**src/rtl/jk_register_bank_if.sv**
```systemverilog
// Bus bundle for jk_register_bank: enable/mode/J/K toward the bank, Q/TC/CHG back.
// Latency: none here, this file only groups wires.
// Backpressure: none; the bank accepts a command on every enabled edge.
interface jk_register_bank_if #(
  parameter int WIDTH = 8
);
  logic             EN;
  logic [1:0]       MODE;
  logic [WIDTH-1:0] J;
  logic [WIDTH-1:0] K;
  logic [WIDTH-1:0] Q;
  logic             TC;
  logic             CHG;

  // Controller side: drives the command, observes state
  modport master (
    output EN, MODE, J, K,
    input  Q, TC, CHG
  );

  // Register bank side
  modport slave (
    input  EN, MODE, J, K,
    output Q, TC, CHG
  );
endinterface

```
**src/rtl/jk_register_bank.sv**
```systemverilog
// WIDTH-bit JK flip-flop bank: per-bit JK, count up, count down, shift left.
// Latency: one CLK edge from inputs to Q/TC/CHG; no combinational input->output path.
// Backpressure: none; EN=0 holds Q and TC and clears CHG. Macro JKREG_WRAP_EN selects wrap vs saturate.
module jk_register_bank #(
  parameter int               WIDTH   = 8,
  parameter logic [WIDTH-1:0] RST_VAL = '0
) (
  input logic               CLK,
  input logic               RST,
  jk_register_bank_if.slave bus
);

  localparam logic [1:0]       MODE_JK  = 2'b00;
  localparam logic [1:0]       MODE_UP  = 2'b01;
  localparam logic [1:0]       MODE_DN  = 2'b10;
  localparam logic [1:0]       MODE_SHL = 2'b11;
  localparam logic [WIDTH-1:0] ALL_ONES = '1;
  localparam logic [WIDTH-1:0] ALL_ZERO = '0;

  logic [WIDTH-1:0] q_q, q_d;
  logic             tc_q, tc_d;
  logic             chg_q, chg_d;

  logic [WIDTH-1:0] up_tgl;
  logic [WIDTH-1:0] dn_tgl;
  logic             q_all_ones;
  logic             q_all_zeros;
  logic [WIDTH:0]   shift_ext;
  logic [WIDTH-1:0] nxt;

  // Counter toggle masks: bit i toggles when every lower bit is 1 (up) or 0 (down)
  always_comb begin
    up_tgl      = '0;
    dn_tgl      = '0;
    q_all_ones  = 1'b1;
    q_all_zeros = 1'b1;
    for (int i = 0; i < WIDTH; i++) begin
      up_tgl[i]   = q_all_ones;
      dn_tgl[i]   = q_all_zeros;
      q_all_ones  = q_all_ones & q_q[i];
      q_all_zeros = q_all_zeros & ~q_q[i];
    end
  end

  // Mode-dependent next state, all computed from the pre-edge Q
  always_comb begin
    // Appending J[0] below Q and dropping the top bit also covers WIDTH=1
    shift_ext = {q_q, bus.J[0]};
    nxt       = q_q;
    case (bus.MODE)
      MODE_JK:  nxt = (bus.J & ~q_q) | (~bus.K & q_q);
`ifdef JKREG_WRAP_EN
      MODE_UP:  nxt = q_q ^ up_tgl;
      MODE_DN:  nxt = q_q ^ dn_tgl;
`else
      MODE_UP:  nxt = q_all_ones  ? q_q : (q_q ^ up_tgl);
      MODE_DN:  nxt = q_all_zeros ? q_q : (q_q ^ dn_tgl);
`endif
      MODE_SHL: nxt = shift_ext[WIDTH-1:0];
      default:  nxt = q_q;
    endcase
  end

  // Enable gating and flag computation
  always_comb begin
    q_d   = q_q;
    tc_d  = tc_q;
    chg_d = 1'b0;
    if (bus.EN) begin
      q_d   = nxt;
      tc_d  = ((bus.MODE == MODE_UP) && (nxt == ALL_ONES)) ||
              ((bus.MODE == MODE_DN) && (nxt == ALL_ZERO));
      chg_d = (nxt != q_q);
    end
  end

  // State registers with asynchronous reset
  always_ff @(posedge CLK or posedge RST) begin
    if (RST) begin
      q_q   <= RST_VAL;
      tc_q  <= 1'b0;
      chg_q <= 1'b0;
    end else begin
      q_q   <= q_d;
      tc_q  <= tc_d;
      chg_q <= chg_d;
    end
  end

  assign bus.Q   = q_q;
  assign bus.TC  = tc_q;
  assign bus.CHG = chg_q;

endmodule

```
**src/flat_wrapper.sv**
```systemverilog
// flat-port wrapper written by rule: the top's interface ports become plain ports
module jk_register_bank_flat 
#(
  parameter int               WIDTH   = 8,
  parameter logic [WIDTH-1:0] RST_VAL = '0
)
  (CLK, RST, bus_EN, bus_MODE, bus_J, bus_K, bus_Q, bus_TC, bus_CHG);
  jk_register_bank_if #(.WIDTH(WIDTH)) bus_i ();
  input logic CLK;
  input logic RST;
  input wire logic [$bits(bus_i.EN)-1:0] bus_EN;
  input wire logic [$bits(bus_i.MODE)-1:0] bus_MODE;
  input wire logic [$bits(bus_i.J)-1:0] bus_J;
  input wire logic [$bits(bus_i.K)-1:0] bus_K;
  output wire logic [$bits(bus_i.Q)-1:0] bus_Q;
  output wire logic [$bits(bus_i.TC)-1:0] bus_TC;
  output wire logic [$bits(bus_i.CHG)-1:0] bus_CHG;
  assign bus_i.EN = bus_EN;
  assign bus_i.MODE = bus_MODE;
  assign bus_i.J = bus_J;
  assign bus_i.K = bus_K;
  assign bus_Q = bus_i.Q;
  assign bus_TC = bus_i.TC;
  assign bus_CHG = bus_i.CHG;
  jk_register_bank #(.WIDTH(WIDTH), .RST_VAL(RST_VAL)) u_core (.CLK(CLK), .RST(RST), .bus(bus_i));
endmodule
```
**config.mk**
```make
export PLATFORM = ihp-sg13g2
export DESIGN_NAME = jk_register_bank_flat
export DESIGN_NICKNAME = d
export VERILOG_FILES = /design/src/rtl/jk_register_bank_if.sv /design/src/rtl/jk_register_bank.sv /design/src/flat_wrapper.sv
export SDC_FILE = /design/constraint.sdc
export NUM_CORES = 1
export LEC_CHECK = 0
export BUFFER_PORTS_ARGS = -buffer_cell sg13g2_buf_4
export CORE_ASPECT_RATIO = 0.8
export CORE_UTILIZATION = 50
export CTS_CLUSTER_DIAMETER = 50
export DETAILED_ROUTE_END_ITERATION = 12
export PLACE_DENSITY = 0.87
export SLEW_MARGIN = 0
export SYNTH_ARGS = -nofsm -noshare
export SYNTH_HDL_FRONTEND = slang
export SYNTH_SLANG_ARGS = --single-unit
export TNS_END_PERCENT = 1
```
**constraint.sdc**
```tcl
create_clock -name CLK -period 1.4 [get_ports CLK]
set_clock_uncertainty 0.1 [all_clocks]
set_input_delay 0.28 -clock CLK [delete_from_list [all_inputs] [get_ports CLK]]
set_output_delay 0.28 -clock CLK [all_outputs]
set_load 0.02 [all_outputs]
```
Word-level counts from Yosys, hierarchy flattened:

Cells that the tools add are included.

* register bits: 10
* bits of input ports: 21
* output and inout bits: 10

* reductions and logical operators: 5
* bitwise logic cells: 29
* multiplexer cells: 4
* equal/unequal tests: 5

Operators by type and width (count)
* 8-bit case mux with 4 select lines: 1
* 8-bit AND: 2
* 8-bit two-way mux: 2
* 8-bit NOT: 2
* 8-bit bitwise XOR: 2
* 1-bit AND: 14
* 8-bit equality test, second input constant: 1
* 8-bit zero test: 1
* 8-bit != test: 1
* 1-bit NOT: 8
* 8-bit OR: 1
* 2-bit equality test, second input constant: 2
* 2-bit by 1-bit equality test with 1-bit output, second input constant: 1
* 1-bit logical AND: 2
* 2-bit zero test: 1
* 1-bit logical OR: 1
* 1-bit two-way mux: 1

Logic depth before layout (Yosys ltp):

Gate-level depths: netlist (run 1).

* word-level depth: 13
* mapped depth: 9

Least setup slack after synthesis (run 1):

No wires, ideal clock.

* kind: register -> register
* start point: register u_core.q_q[1] (netlist: u_core.bus.Q[1])
* end point: register u_core.tc_q (netlist: u_core.bus.TC)
* slack: -0.067 ns
* period minus slack after synthesis: 1.467 ns
* required time: 1.179 ns
* arrival time: 1.246 ns
* path buffers: 2
* cell stages (with the launch flop): 10
* setup time: 0.121 ns
* cell sequence: dfrbpq_1 -> buf_8 -> and4_1 -> buf_8 -> and2_1 -> a21oi_1 -> a221oi_1 -> and4_1 -> nand4_1 -> nand3_1

* longest elaborated chain between the ends: 13
* elaborated cells on any way between the ends: 29
* those cells by class: eq/ne: 1; mux: 3; bitwise: 21; reduce/logical: 4

RTL lines
* from (decl): RTL line jk_register_bank.sv:20 `logic [WIDTH-1:0] q_q, q_d;`
* from (signal assigned): RTL line jk_register_bank.sv:84 `q_q <= q_d;`
* 1-bit NOT: RTL line jk_register_bank.sv:41 `q_all_zeros = q_all_zeros & ~q_q[i];`
* 1-bit AND (6 in series): RTL line jk_register_bank.sv:41
* 1-bit AND or 8-bit bitwise XOR (tied branches): RTL line jk_register_bank.sv:41, jk_register_bank.sv:57
* 8-bit two-way mux: RTL line jk_register_bank.sv:57 `MODE_DN: nxt = q_all_zeros ? q_q : (q_q ^ dn_tgl);`
* 8-bit case mux with 4 select lines (*): RTL line jk_register_bank.sv:50 `case (bus.MODE)`
* 8-bit equality test or 8-bit zero test (tied branches): RTL line jk_register_bank.sv:71, jk_register_bank.sv:72
* 1-bit logical AND (on tied branches): RTL line jk_register_bank.sv:71, jk_register_bank.sv:72
* 1-bit logical OR (*): RTL line jk_register_bank.sv:71 `tc_d = ((bus.MODE == MODE_UP) && (nxt == ALL_ONES)) ||`
* to (signal assigned): RTL line jk_register_bank.sv:85 `tc_q <= tc_d;`
* to (decl): RTL line jk_register_bank.sv:21 `logic tc_q, tc_d;`

Mark *: on every way between the ends. The rest lies on a longest branch, timed or not.
A chain may end at the register's enable or synchronous reset.

Worst setup path after layout (run 1):

Same ends and word-level chain as after synthesis.

==> results of run 1 <==
[cells by family (layout without fill, tap and decap cells)]
kind of cell	Yosys count	in the layout	share of synthesized area (%)
xor+xnor	3	3	1.77
simple gates	102	102	39.6
compound gates	58	58	23.8
flops	10	10	19.9
buf+inv	27	135	12.7
mux	3	3	2.21
[worst register-to-register path, stage by stage (launching register included)]
cell and delay [ps]:
dfrbpq_2 220, buf_8 90, or4_1 240, xnor2_1 100, a221oi_1 100, buf_2 120
buf_2 80, or3_1 130, or4_1 180, nand3_1 50
[routing by layer]
layer	GRT usage, %	routed length, µm
Metal2	22.2	3330
Metal3	13.5	3080
Metal4	0.218	514
Metal5	0	0
[per-stage QoR]
stage	cells	utilization (%)	worst slack, ps
2_1_floorplan	203	-	-30.7
3_3_place_gp	299	70.3	-76.5
3_5_place_dp	299	70.3	-132
4_1_cts	307	72.2	-90.1
5_1_grt	311	74.2	-216
6_report	311	74.2	-126
[cell usage in the layout, fill, tap and decap left out]
cell type,synthesis,routed
and2_1,6,5
a21o_1,2,2
a22oi_1,4,4
and4_2,0,1
nand2b_2,1,1
nor4_1,1,1
buf_8,5,2
or2_1,4,4
nor2_1,23,23
nand2b_1,7,7
dfrbpq_2,0,6
xnor2_1,2,2
nor3_2,4,6
inv_1,10,10
and4_1,5,4
mux2_1,3,3
nand2_1,21,21
nor3_1,5,3
and3_1,1,1
nor4_2,2,2
xor2_1,1,1
nand3_1,7,7
nor2b_1,5,5
or3_1,2,2
or4_1,4,4
and2_2,0,1
a21oi_2,1,4
buf_2,4,18
o21ai_1,22,22
nand4_1,3,3
dfrbpq_1,10,4
a21oi_1,22,19
buf_4,1,37
a221oi_1,7,7
nand2_2,1,1
buf_1,6,68
[registers in the layout (all words and copies together) (netlist names)]
name	cells
u_core.bus.Q	8
u_core.bus.CHG	1
u_core.bus.TC	1
[final timing paths]
path	startpoint	end	slack, ps	cells after the start
min in group asynchronous	RST	u_core.bus.Q[6]$_DFFE_PP0P_	240	2
max in group asynchronous	RST	u_core.bus.Q[5]$_DFFE_PP0P_	680	3
setup / recovery	u_core.bus.Q[1]$_DFFE_PP0P_	u_core.bus.TC$_DFFE_PP0P_	-130	9
setup reg to reg	u_core.bus.Q[1]$_DFFE_PP0P_	u_core.bus.TC$_DFFE_PP0P_	-130	9
hold / removal	bus_EN	u_core.bus.Q[6]$_DFFE_PP0P_	200	3
hold reg to reg	u_core.bus.TC$_DFFE_PP0P_	u_core.bus.TC$_DFFE_PP0P_	250	2
[power breakdown]
group / switching (mW) / internal [mW]
logic: 0.396 / 0.358
clock network: 0.0612 / 0.0865
registers: 0.0439 / 0.444
total: 0.501 / 0.889
[area by class of cell]
cell class	instances	area, µm²
Inverter	10	54.4
Multi-Input combinational cell	166	1690
Clock buffer	4	50.8
Timing Repair Buffer	121	1190
Fill cell	236	1220
Sequential cell	10	501
[what timing repair did]
item / in CTS / in global routing
endpoints found under the setup margin: 4 / 8
pin swaps: 10 / 11
resized for setup: 4 / 12
setup buffers: 4 / 4
==> summary.txt, run 1 <==
Floorplanning
  – Die Y: ~100 µm
  – Die area: 11100 µm²
  – IO Pins: 31
  – Tapcells: 0
  – Die W: approximately 110 µm
  – # rows: 16
  – Core Region: ~4700 µm²
  – Initial Util: a little over half

Place
  – Hpwl dp: ~5500 µm
  – Final RePlAce weighted congestion: roughly 0.5
  – Buffers on Ports: 30
  – Cell area after placement: around 3300 µm²

Timing
  – Fin Hold WS: between 200 and 250 ps
  – Fin Setup TNS: -287 ps
  – Minimum clock period: around 1500 ps
  – RSZ-0062 raised after global routing: true
  – Worst Tran Pin Value: approximately 210 ps
  – Final count of pins violating max slew: 0
  – Max-slew headroom: just over 90%
  – Final setup fails: 3
  – Max Clk Rate: about 660 MHz
  – Period utilisation layout: 109%
  – Fin. Hold Viols: 0
  – Setup slack after layout: -126 ps
  – Max-fanout violation count: 0

Status
  – Status: complete, but fails checks
  – Failing checks: setup timing

Synth
  – Most frequent cell after synthesis: nor2_1
  – Top cells by area, synth: dfrbpq_1 20%, a21oi_1 8.1%, o21ai_1 8.1%
  – Syn Nets: ~220
  – Cell count after synthesis: 203
  – Netlist Area Pre-Place: about 2500 µm²
  – Synth Flop Type: dfrbpq_1
  – Synthesized area per cell: roughly 12 µm²
  – Post-synth top area cell: dfrbpq_1
  – Post-synth top area share: 19.9%
  – Yosys reg bits: 10
  – Sequential share of the synthesized area: 19.9%
  – Unique masters post-synth: 34
  – Synth cell count leaders: 23 x nor2_1, 22 x a21oi_1, 22 x o21ai_1
  – YS warnings: 1

Routing
  – Wirelength per Cell: between 20 and 25 µm
  – Drt total wl: slightly below 7000 µm
  – Via count: 1866
  – DRT Pass-1 Iters: 5
  – Post-route DRC: 0
  – Post-DRT Antenna Nets: 0
  – Routed vias/inst: around 6.0
  – Starting DRT DRC Count: 219

Worst setup path
  – Setup Crit Path Kind: reg2reg
  – Critical path required time: approximately 1400 ps
  – Critical Path End Type: register
  – Crit start category: register
  – Buf+Inv Stages, Crit Path: 3
  – Critical path fanouts, max: 5
  – Worst path top cell family by delay: simple AND/OR/NAND/NOR gates
  – Worst-path cell chain: buf_8, or4_1, xnor2_1, a221oi_1, buf_2, buf_2, or3_1, or4_1, nand3_1
  – Critical Path AT: roughly 1500 ps
  – Crit-path max cell delay: around 240 ps
  – CP max-delay cell: or4_1

Global routing
  – Initial antenna violation count: 0
  – Number of global-route vias before repair: between 1500 and 2000
  – Global-route wire length before repair: around 11000 µm
  – Overflow left after global routing: 0
  – Largest net degree at the start of global routing: 9
  – GRT Util Overall: under 10%

Clock network
  – CTS tree: done
  – Bufs on Longest Clock Path: 2
  – H-tree Lvls: 1
  – CTS sink cnt: 10
  – # hold bufs at CTS: 0
  – Clock Root Buffer: buf_4
  – Num CTS Buffers: 3
  – Clock Latency Late Sink: between 150 and 200 ps
  – Clock transition at the registers of the reported paths: approximately 40 ps

Power and ir drop
  – Pwr Density: about 400 nW/µm²
  – Design Power: ~1.4 mW
  – Peak VDD IR: a little over 2 mV
  – Leakage Power: around 100 nW

Cells and area
  – NumNets Final: 333
  – Final instance area: between 3000 and 4000 µm²
  – Share of layout cells above drive strength 1: 25.4%
  – Area grow syn2layout: 41.8%
  – Antenna Cells: 0

Job
  – Max_cap viols: 0

Worst hold path
  – Worst min path class: in2reg
No activity file was read; power rests on OpenSTA's default activity.
==> run 2, diff against run 1 <==
--- a/config.mk
+++ b/config.mk
@@ -5,12 +5,12 @@
 export SDC_FILE = /design/constraint.sdc
 export NUM_CORES = 1
 export LEC_CHECK = 0
+export ABC_AREA = 1
 export BUFFER_PORTS_ARGS = -buffer_cell sg13g2_buf_4
-export CORE_ASPECT_RATIO = 0.8
 export CORE_UTILIZATION = 50
 export CTS_CLUSTER_DIAMETER = 50
 export DETAILED_ROUTE_END_ITERATION = 12
-export PLACE_DENSITY = 0.87
+export PLACE_DENSITY = 0.89
 export SLEW_MARGIN = 0
 export SYNTH_ARGS = -nofsm -noshare
 export SYNTH_HDL_FRONTEND = slang
==> summary.txt, run 2 <==
Floorplanning
  – Die W: 101 µm (-11%)
  – IO Pins: 31 (unchanged)
  – # rows: 17 (+1)
  – Initial Util: 51.5% (-0.76 points)
  – Die Y: 101 µm (+3.1%)
  – Core Region: 4190 µm² (-11%)
  – Die area: 10100 µm² (-8.4%)
  – Tapcells: 0 (unchanged)

Worst setup path
  – Critical path required time: 1350 ps (about the same)
  – Worst R2R Path Depth: 15 (+6)
  – Setup Crit Path Kind: reg2reg
  – Critical path fanouts, max: 4 (-1)
  – Critical Path End Type: register
  – Critical Path AT: 1480 ps (about the same)
  – Crit start category: register

Global routing
  – Initial antenna violation count: 0 (unchanged)
  – Global-route wire length before repair: 8990 µm (-18%)
  – Overflow left after global routing: 0 (unchanged)
  – Number of global-route vias before repair: 1558 (-11%)
  – Largest net degree at the start of global routing: 9 (unchanged)
  – GRT Util Overall: 7.95% (-0.75 points)

Routing
  – Starting DRT DRC Count: 136 (-38%)
  – Post-route DRC: 0 (unchanged)
  – Post-DRT Antenna Nets: 0 (unchanged)
  – Drt total wl: 5660 µm (-18%)
  – DRT Pass-1 Iters: 4 (-1)
  – Via count: 1661 (-11%)
  – Wirelength per Cell: 19.2 µm (-14%)
  – Routed vias/inst: 5.63 (-6.2%)

Cells and area
  – Most frequent cells in the layout: 58 x buf_1, 56 x nand2_1, 33 x buf_4
  – Share of layout cells above drive strength 1: 26.4% (+1.0 points)
  – NumNets Final: 317 (-4.8%)
  – Area grow syn2layout: 43.7%
  – Final Non-Filler Cells: 295 (-5.1%)
  – Number of flip-flops under the largest register name: 8 (unchanged)
  – Antenna Cells: 0 (unchanged)
  – Most common cell after layout, fill and taps aside: buf_1
  – Final core occ: 74.0% (-0.10 points)

Synth
  – Sequential share of the synthesized area: 22.7% (+2.7 points)
  – Unique masters post-synth: 22 (-35%)
  – Most frequent cell after synthesis: nand2_1
  – Post-synth top area share: 23.2% (+3.2 points)
  – Netlist Area Pre-Place: 2160 µm² (-12%)
  – Synth Flop Type: dfrbpq_1
  – Cell count after synthesis: 204 (+0.49%)
  – Yosys reg bits: 10 (unchanged)
  – Post-synth top area cell: nand2_1
  – YS warnings: 1 (unchanged)
  – Syn Nets: 225 (+0.45%)
  – Synth cell count leaders: 69 x nand2_1, 23 x nor2_1, 20 x nand3_1
  – Synthesized area per cell: 10.6 µm² (-13%)
  – Top cells by area, synth: nand2_1 23%, dfrbpq_1 23%, nand3_1 8.4%

Place
  – Final RePlAce weighted congestion: 0.472 (-3.3%)
  – Hpwl dp: 4380 µm (-21%)
  – Buffers on Ports: 30 (unchanged)
  – Cell count after placement: 285 (-4.7%)

Worst hold path
  – Worst min path class: in2reg
  – Worst hold stages: 3 (unchanged)

Clock network
  – Clock Latency Late Sink: 160 ps (about the same)
  – CTS tree: done
  – # hold bufs at CTS: 0 (unchanged)
  – CTS sink cnt: 10 (unchanged)
  – Bufs on Longest Clock Path: 2 (unchanged)
  – Clock transition at the registers of the reported paths: 60 ps (+20 ps)
  – Num CTS Buffers: 3 (unchanged)
  – H-tree Lvls: 1 (unchanged)
  – Clock Root Buffer: buf_2

Status
  – Status: complete, but fails checks
  – Failing checks: setup timing

Power and ir drop
  – Leakage Power: 85.5 nW (-14%)
  – Pwr Density: 398 nW/µm² (-0.15%)
  – Peak VDD IR: 4.39 mV (+120%)

Timing
  – Final count of pins violating max slew: 0 (unchanged)
  – Max-slew headroom: 92.4% (+0.94 points)
  – Max Clk Rate: 655 MHz (about the same)
  – RSZ-0062 raised after global routing: true
  – Final setup fails: 2 (-1)
  – Worst Tran Pin Value: 191 ps (-23.6 ps)
  – Max-fanout violation count: 0 (unchanged)
  – Fin Setup TNS: -221 ps (+66.3 ps)
  – Period utilisation layout: 109% (about the same)
  – Setup slack after layout: -126 ps (+0.0330 ps)
  – Minimum clock period: 1530 ps (-0.0330 ps)
  – Fin. Hold Viols: 0 (unchanged)

Job
  – Max_cap viols: 0 (unchanged)
[run 2: changes by cell type after synthesis, moves of 7 or more]
cell and delta:
nand2_1 +48, nand3_1 +13, o21ai_1 -10, a21oi_1 -10, a221oi_1 -7
[run 2: power breakdown]
| group | total (mW) | switching [mW] | internal [mW] |
|---|---|---|---|
| clock | 0.106 | 0.0555 | 0.0505 |
| sequential | 0.469 | 0.0278 | 0.441 |
| combinational | 0.661 | 0.372 | 0.288 |
[run 2: path summary, 6_finish.rpt]
kind	startpoint	slack, ps	endpoint
max in group asynchronous	RST	670	u_core.bus.Q[3]$_DFFE_PP0P_
worst max-delay path	u_core.bus.Q[1]$_DFFE_PP0P_	-130	u_core.bus.CHG$_DFF_PP0_
min in group asynchronous	RST	320	u_core.bus.Q[6]$_DFFE_PP0P_
worst min-delay path	bus_EN	190	u_core.bus.CHG$_DFF_PP0_
worst max register to register	u_core.bus.Q[1]$_DFFE_PP0P_	-130	u_core.bus.CHG$_DFF_PP0_
worst min register to register	u_core.bus.TC$_DFFE_PP0P_	270	u_core.bus.TC$_DFFE_PP0P_
[run 2: through the flow]
stage               area (µm²)  setup WS, ps  hold WS (ps)  total power, mW
finish                    3110          -126           191             1.24
CTS                       3040         -40.6           188             1.20
global route              3110          -265           176             1.33
global placement          2930         -52.3           251             1.05
detailed placement        2930          -118           253             1.07
floorplan                 2160          -107           253            0.836
[run 2: kinds of logic (layout without fill, tap and decap cells)]
group | Yosys count | count (layout) | share of synthesized area (%)
AO/OA/AOI/OAI | 32 | 32 | 14.1
buffers and inverters | 22 | 113 | 9.66
XOR/XNOR | 5 | 5 | 3.36
flip-flops | 10 | 10 | 22.7
AND/OR/NAND/NOR | 135 | 135 | 50.2
[run 2: metal layers]
layer	wire length, µm	up-vias	global-route usage (%)
Metal5	0	-	0
Metal4	437	0	0.299
Metal3	2140	80	10.5
Metal2	3080	726	22.6
Metal1	-	855	-
[run 2: timing repair]
| action | 4_1_cts | 5_1_grt |
|---|---|---|
| pin swaps | 6 | 8 |
| setup buffers | 5 | 2 |
| endpoints found under the setup margin | 2 | 7 |
| gates resized for setup | 10 | 15 |
[run 2: final cells by class]
class | instances | area [µm²]
multi-input combinational | 172 | 1550
sequential | 10 | 497
inverter | 15 | 90.7
timing repair buffer | 94 | 929
fill | 228 | 1090
clock buffer | 4 | 34.5
[run 2: critical path, stage by stage, from the launching register on]
cell and delay (ps):
dfrbpq_2 210, buf_1 110, nand2_1 100, nor3_2 110, nand3_1 90, a21oi_1 100
nand2_2 80, buf_1 80, nand2_1 50, nand2_1 50, nand2_1 40, nand2_1 50
nor2_1 60, nand3_1 70, nor2_1 60, nor2_1 40
==> run 3, diff against run 2 <==
--- a/config.mk
+++ b/config.mk
@@ -11,6 +11,7 @@
 export CTS_CLUSTER_DIAMETER = 50
 export DETAILED_ROUTE_END_ITERATION = 12
 export PLACE_DENSITY = 0.89
+export SKIP_LAST_GASP = 1
 export SLEW_MARGIN = 0
 export SYNTH_ARGS = -nofsm -noshare
 export SYNTH_HDL_FRONTEND = slang
==> summary.txt, run 3 (synthesized netlist as in run 2, its figures left out) <==
Status
  – Status: complete, but fails checks
  – Failing checks: setup timing

Routing
  – Post-DRT Antenna Nets: 0 (unchanged)
  – Metal2 WL: 3030 µm (-1.8%)
  – Drt total wl: 5600 µm (-1.1%)
  – Via count: 1649 (-0.72%)
  – DRT Pass-1 Iters: 4 (unchanged)
  – Starting DRT DRC Count: 176 (+29%)
  – Wirelength per Cell: 18.9 µm (-1.4%)
  – Metal4 Wirelength: 486 µm (+11%)
  – Routed vias/inst: 5.57 (-1.1%)
  – Metal3 WL post-DR: 2080 µm (-2.6%)
  – Post-route DRC: 0 (unchanged)

Cells and area
  – Final instance area: 3080 µm² (-0.99%)
  – Most frequent cells in the layout: 62 x nand2_1, 59 x buf_1, 33 x buf_4
  – Number of flip-flops under the largest register name: 8 (unchanged)
  – Most common cell after layout, fill and taps aside: nand2_1
  – Share of layout cells above drive strength 1: 23.0% (-3.5 points)
  – Area grow syn2layout: 42.3%
  – NumNets Final: 318 (+0.32%)
  – Antenna Cells: 0 (unchanged)

Timing
  – Max-slew headroom: 92.5% (about the same)
  – Worst Tran Pin Value: 189 ps (-2.06 ps)
  – Minimum clock period: 1520 ps (-2.96 ps)
  – Period utilisation layout: 109% (-0.21 points)
  – Setup slack after layout: -123 ps (+2.97 ps)
  – Final setup fails: 2 (unchanged)
  – RSZ-0062 raised after global routing: true
  – Final count of pins violating max slew: 0 (unchanged)
  – Fin Setup TNS: -239 ps (-17.9 ps)
  – Fin. Hold Viols: 0 (unchanged)
  – Max-fanout violation count: 0 (unchanged)
  – Fin Hold WS: 194 ps (+3.35 ps)
  – Max Clk Rate: 656 MHz (+0.19%)

Global routing
  – Overflow left after global routing: 0 (unchanged)
  – Metal2 usage: 22.2% (-0.35 points)
  – Initial antenna violation count: 0 (unchanged)
  – GRT Max-Usage Layer: Metal2
  – GRT Util Overall: 7.85% (-0.11 points)
  – GR Util Metal4: 0.199% (-0.10 points)
  – Number of global-route vias before repair: 1545 (-0.83%)
  – Global-route wire length before repair: 8880 µm (-1.3%)
  – Largest net degree at the start of global routing: 9 (unchanged)
  – Metal3 Use GR: 10.5% (-0.038 points)

Worst setup path
  – Setup Crit Path Kind: reg2reg
  – Setup slack, reg-to-reg: -120 ps (about the same)
  – Crit start category: register
  – Critical path fanouts, max: 4 (unchanged)
  – Critical path required time: 1350 ps (about the same)
  – Worst R2R End: u_core.bus.CHG$_DFF_PP0_
  – Reg2reg start: u_core.bus.Q[0]$_DFFE_PP0P_
  – CP Launch Point: u_core.bus.Q[0]$_DFFE_PP0P_
  – Worst R2R Path Depth: 15 (unchanged)
  – Critical Path AT: 1470 ps (about the same)
  – Critical Path End: u_core.bus.CHG$_DFF_PP0_
  – Critical Path End Type: register

Clock network
  – Num CTS Buffers: 3 (unchanged)
  – Clock transition at the registers of the reported paths: 60 ps (about the same)
  – Clock Root Buffer: buf_2
  – CTS sink cnt: 10 (unchanged)
  – CTS tree: done
  – Clock Latency Late Sink: 160 ps (about the same)
  – Bufs on Longest Clock Path: 2 (unchanged)
  – # hold bufs at CTS: 0 (unchanged)
  – H-tree Lvls: 1 (unchanged)

Power and ir drop
  – Design Power: 1.23 mW (-0.86%)
  – Leakage Power: 85.5 nW (about the same)
  – Pwr Density: 398 nW/µm² (+0.13%)
  – Peak VDD IR: 4.29 mV (-2.4%)

Floorplanning
  – Die area: 10100 µm² (unchanged)
  – Initial Util: 51.5% (unchanged)
  – Tapcells: 0 (unchanged)
  – Die W: 101 µm (unchanged)
  – Die Y: 101 µm (unchanged)
  – # rows: 17 (unchanged)
  – Core Region: 4190 µm² (unchanged)
  – IO Pins: 31 (unchanged)

Worst hold path
  – Worst hold stages: 3 (unchanged)
  – Worst min path class: in2reg

Place
  – Cell area after placement: 2930 µm² (unchanged)
  – Final RePlAce weighted congestion: 0.472 (unchanged)
  – Buffers on Ports: 30 (unchanged)
  – Hpwl dp: 4380 µm (unchanged)
  – Pre-CTS setup slack: -118 ps (unchanged)

Job
  – Max_cap viols: 0 (unchanged)
==> run 3: power by group <==
part           internal, mW  switching [mW]  total (mW)
clock                0.0505          0.0564       0.107
sequential            0.440          0.0278       0.468
combinational         0.285           0.365       0.650
total                 0.776           0.449        1.23
==> run 3: what timing repair did <==
action,CTS,global route
gates cloned,0,0
resized for setup,6,9
endpoints found under the setup margin,2,9
pin swaps,2,7
setup buffers,5,2
==> run 3: cell type report <==
cell class	count	area, µm²
multi-input combinational	172	1520
fill	236	1120
timing repair buffer	95	936
sequential	10	495
inverter	15	90.7
clock buffer	4	34.5
==> run 3: routing by layer <==
metal | part of all wire [%] | vias to the layer above
Metal2 | 54 | 697
Metal3 | 37 | 96
Metal4 | 8.7 | 0
Metal1 | - | 856
Metal5 | 0 | -
==> run 3: worst min path at each step <==
stage	from	slack, ps	endpoint
after detailed placement	u_core.bus.TC$_DFFE_PP0P_	250	u_core.bus.TC$_DFFE_PP0P_
after CTS	bus_EN	190	u_core.bus.CHG$_DFF_PP0_
after global placement	u_core.bus.TC$_DFFE_PP0P_	250	u_core.bus.TC$_DFFE_PP0P_
after global routing	bus_EN	180	u_core.bus.CHG$_DFF_PP0_
final	bus_EN	190	u_core.bus.CHG$_DFF_PP0_
after floorplan	u_core.bus.Q[1]$_DFFE_PP0P_	250	u_core.bus.Q[1]$_DFFE_PP0P_
==> run 3: stage by stage <==
stage | instances | util (%)
final | 296 | 73.3
after global routing | 296 | 73.3
after CTS | 294 | 72.1
after detailed placement | 285 | 69.9
after global placement | 285 | 69.9
after floorplan | 204 | -
==> run 3: critical path, stage by stage (launching register included) <==
cell,delay [ps]
dfrbpq_2,220
nand3_1,140
buf_1,100
buf_1,70
buf_1,70
buf_1,80
xnor2_1,80
nand2_1,80
nand2_2,40
nand3_1,110
nand2_1,80
nand2_2,50
nor2_2,50
nand2_1,50
nor2_1,60
nor2_1,40
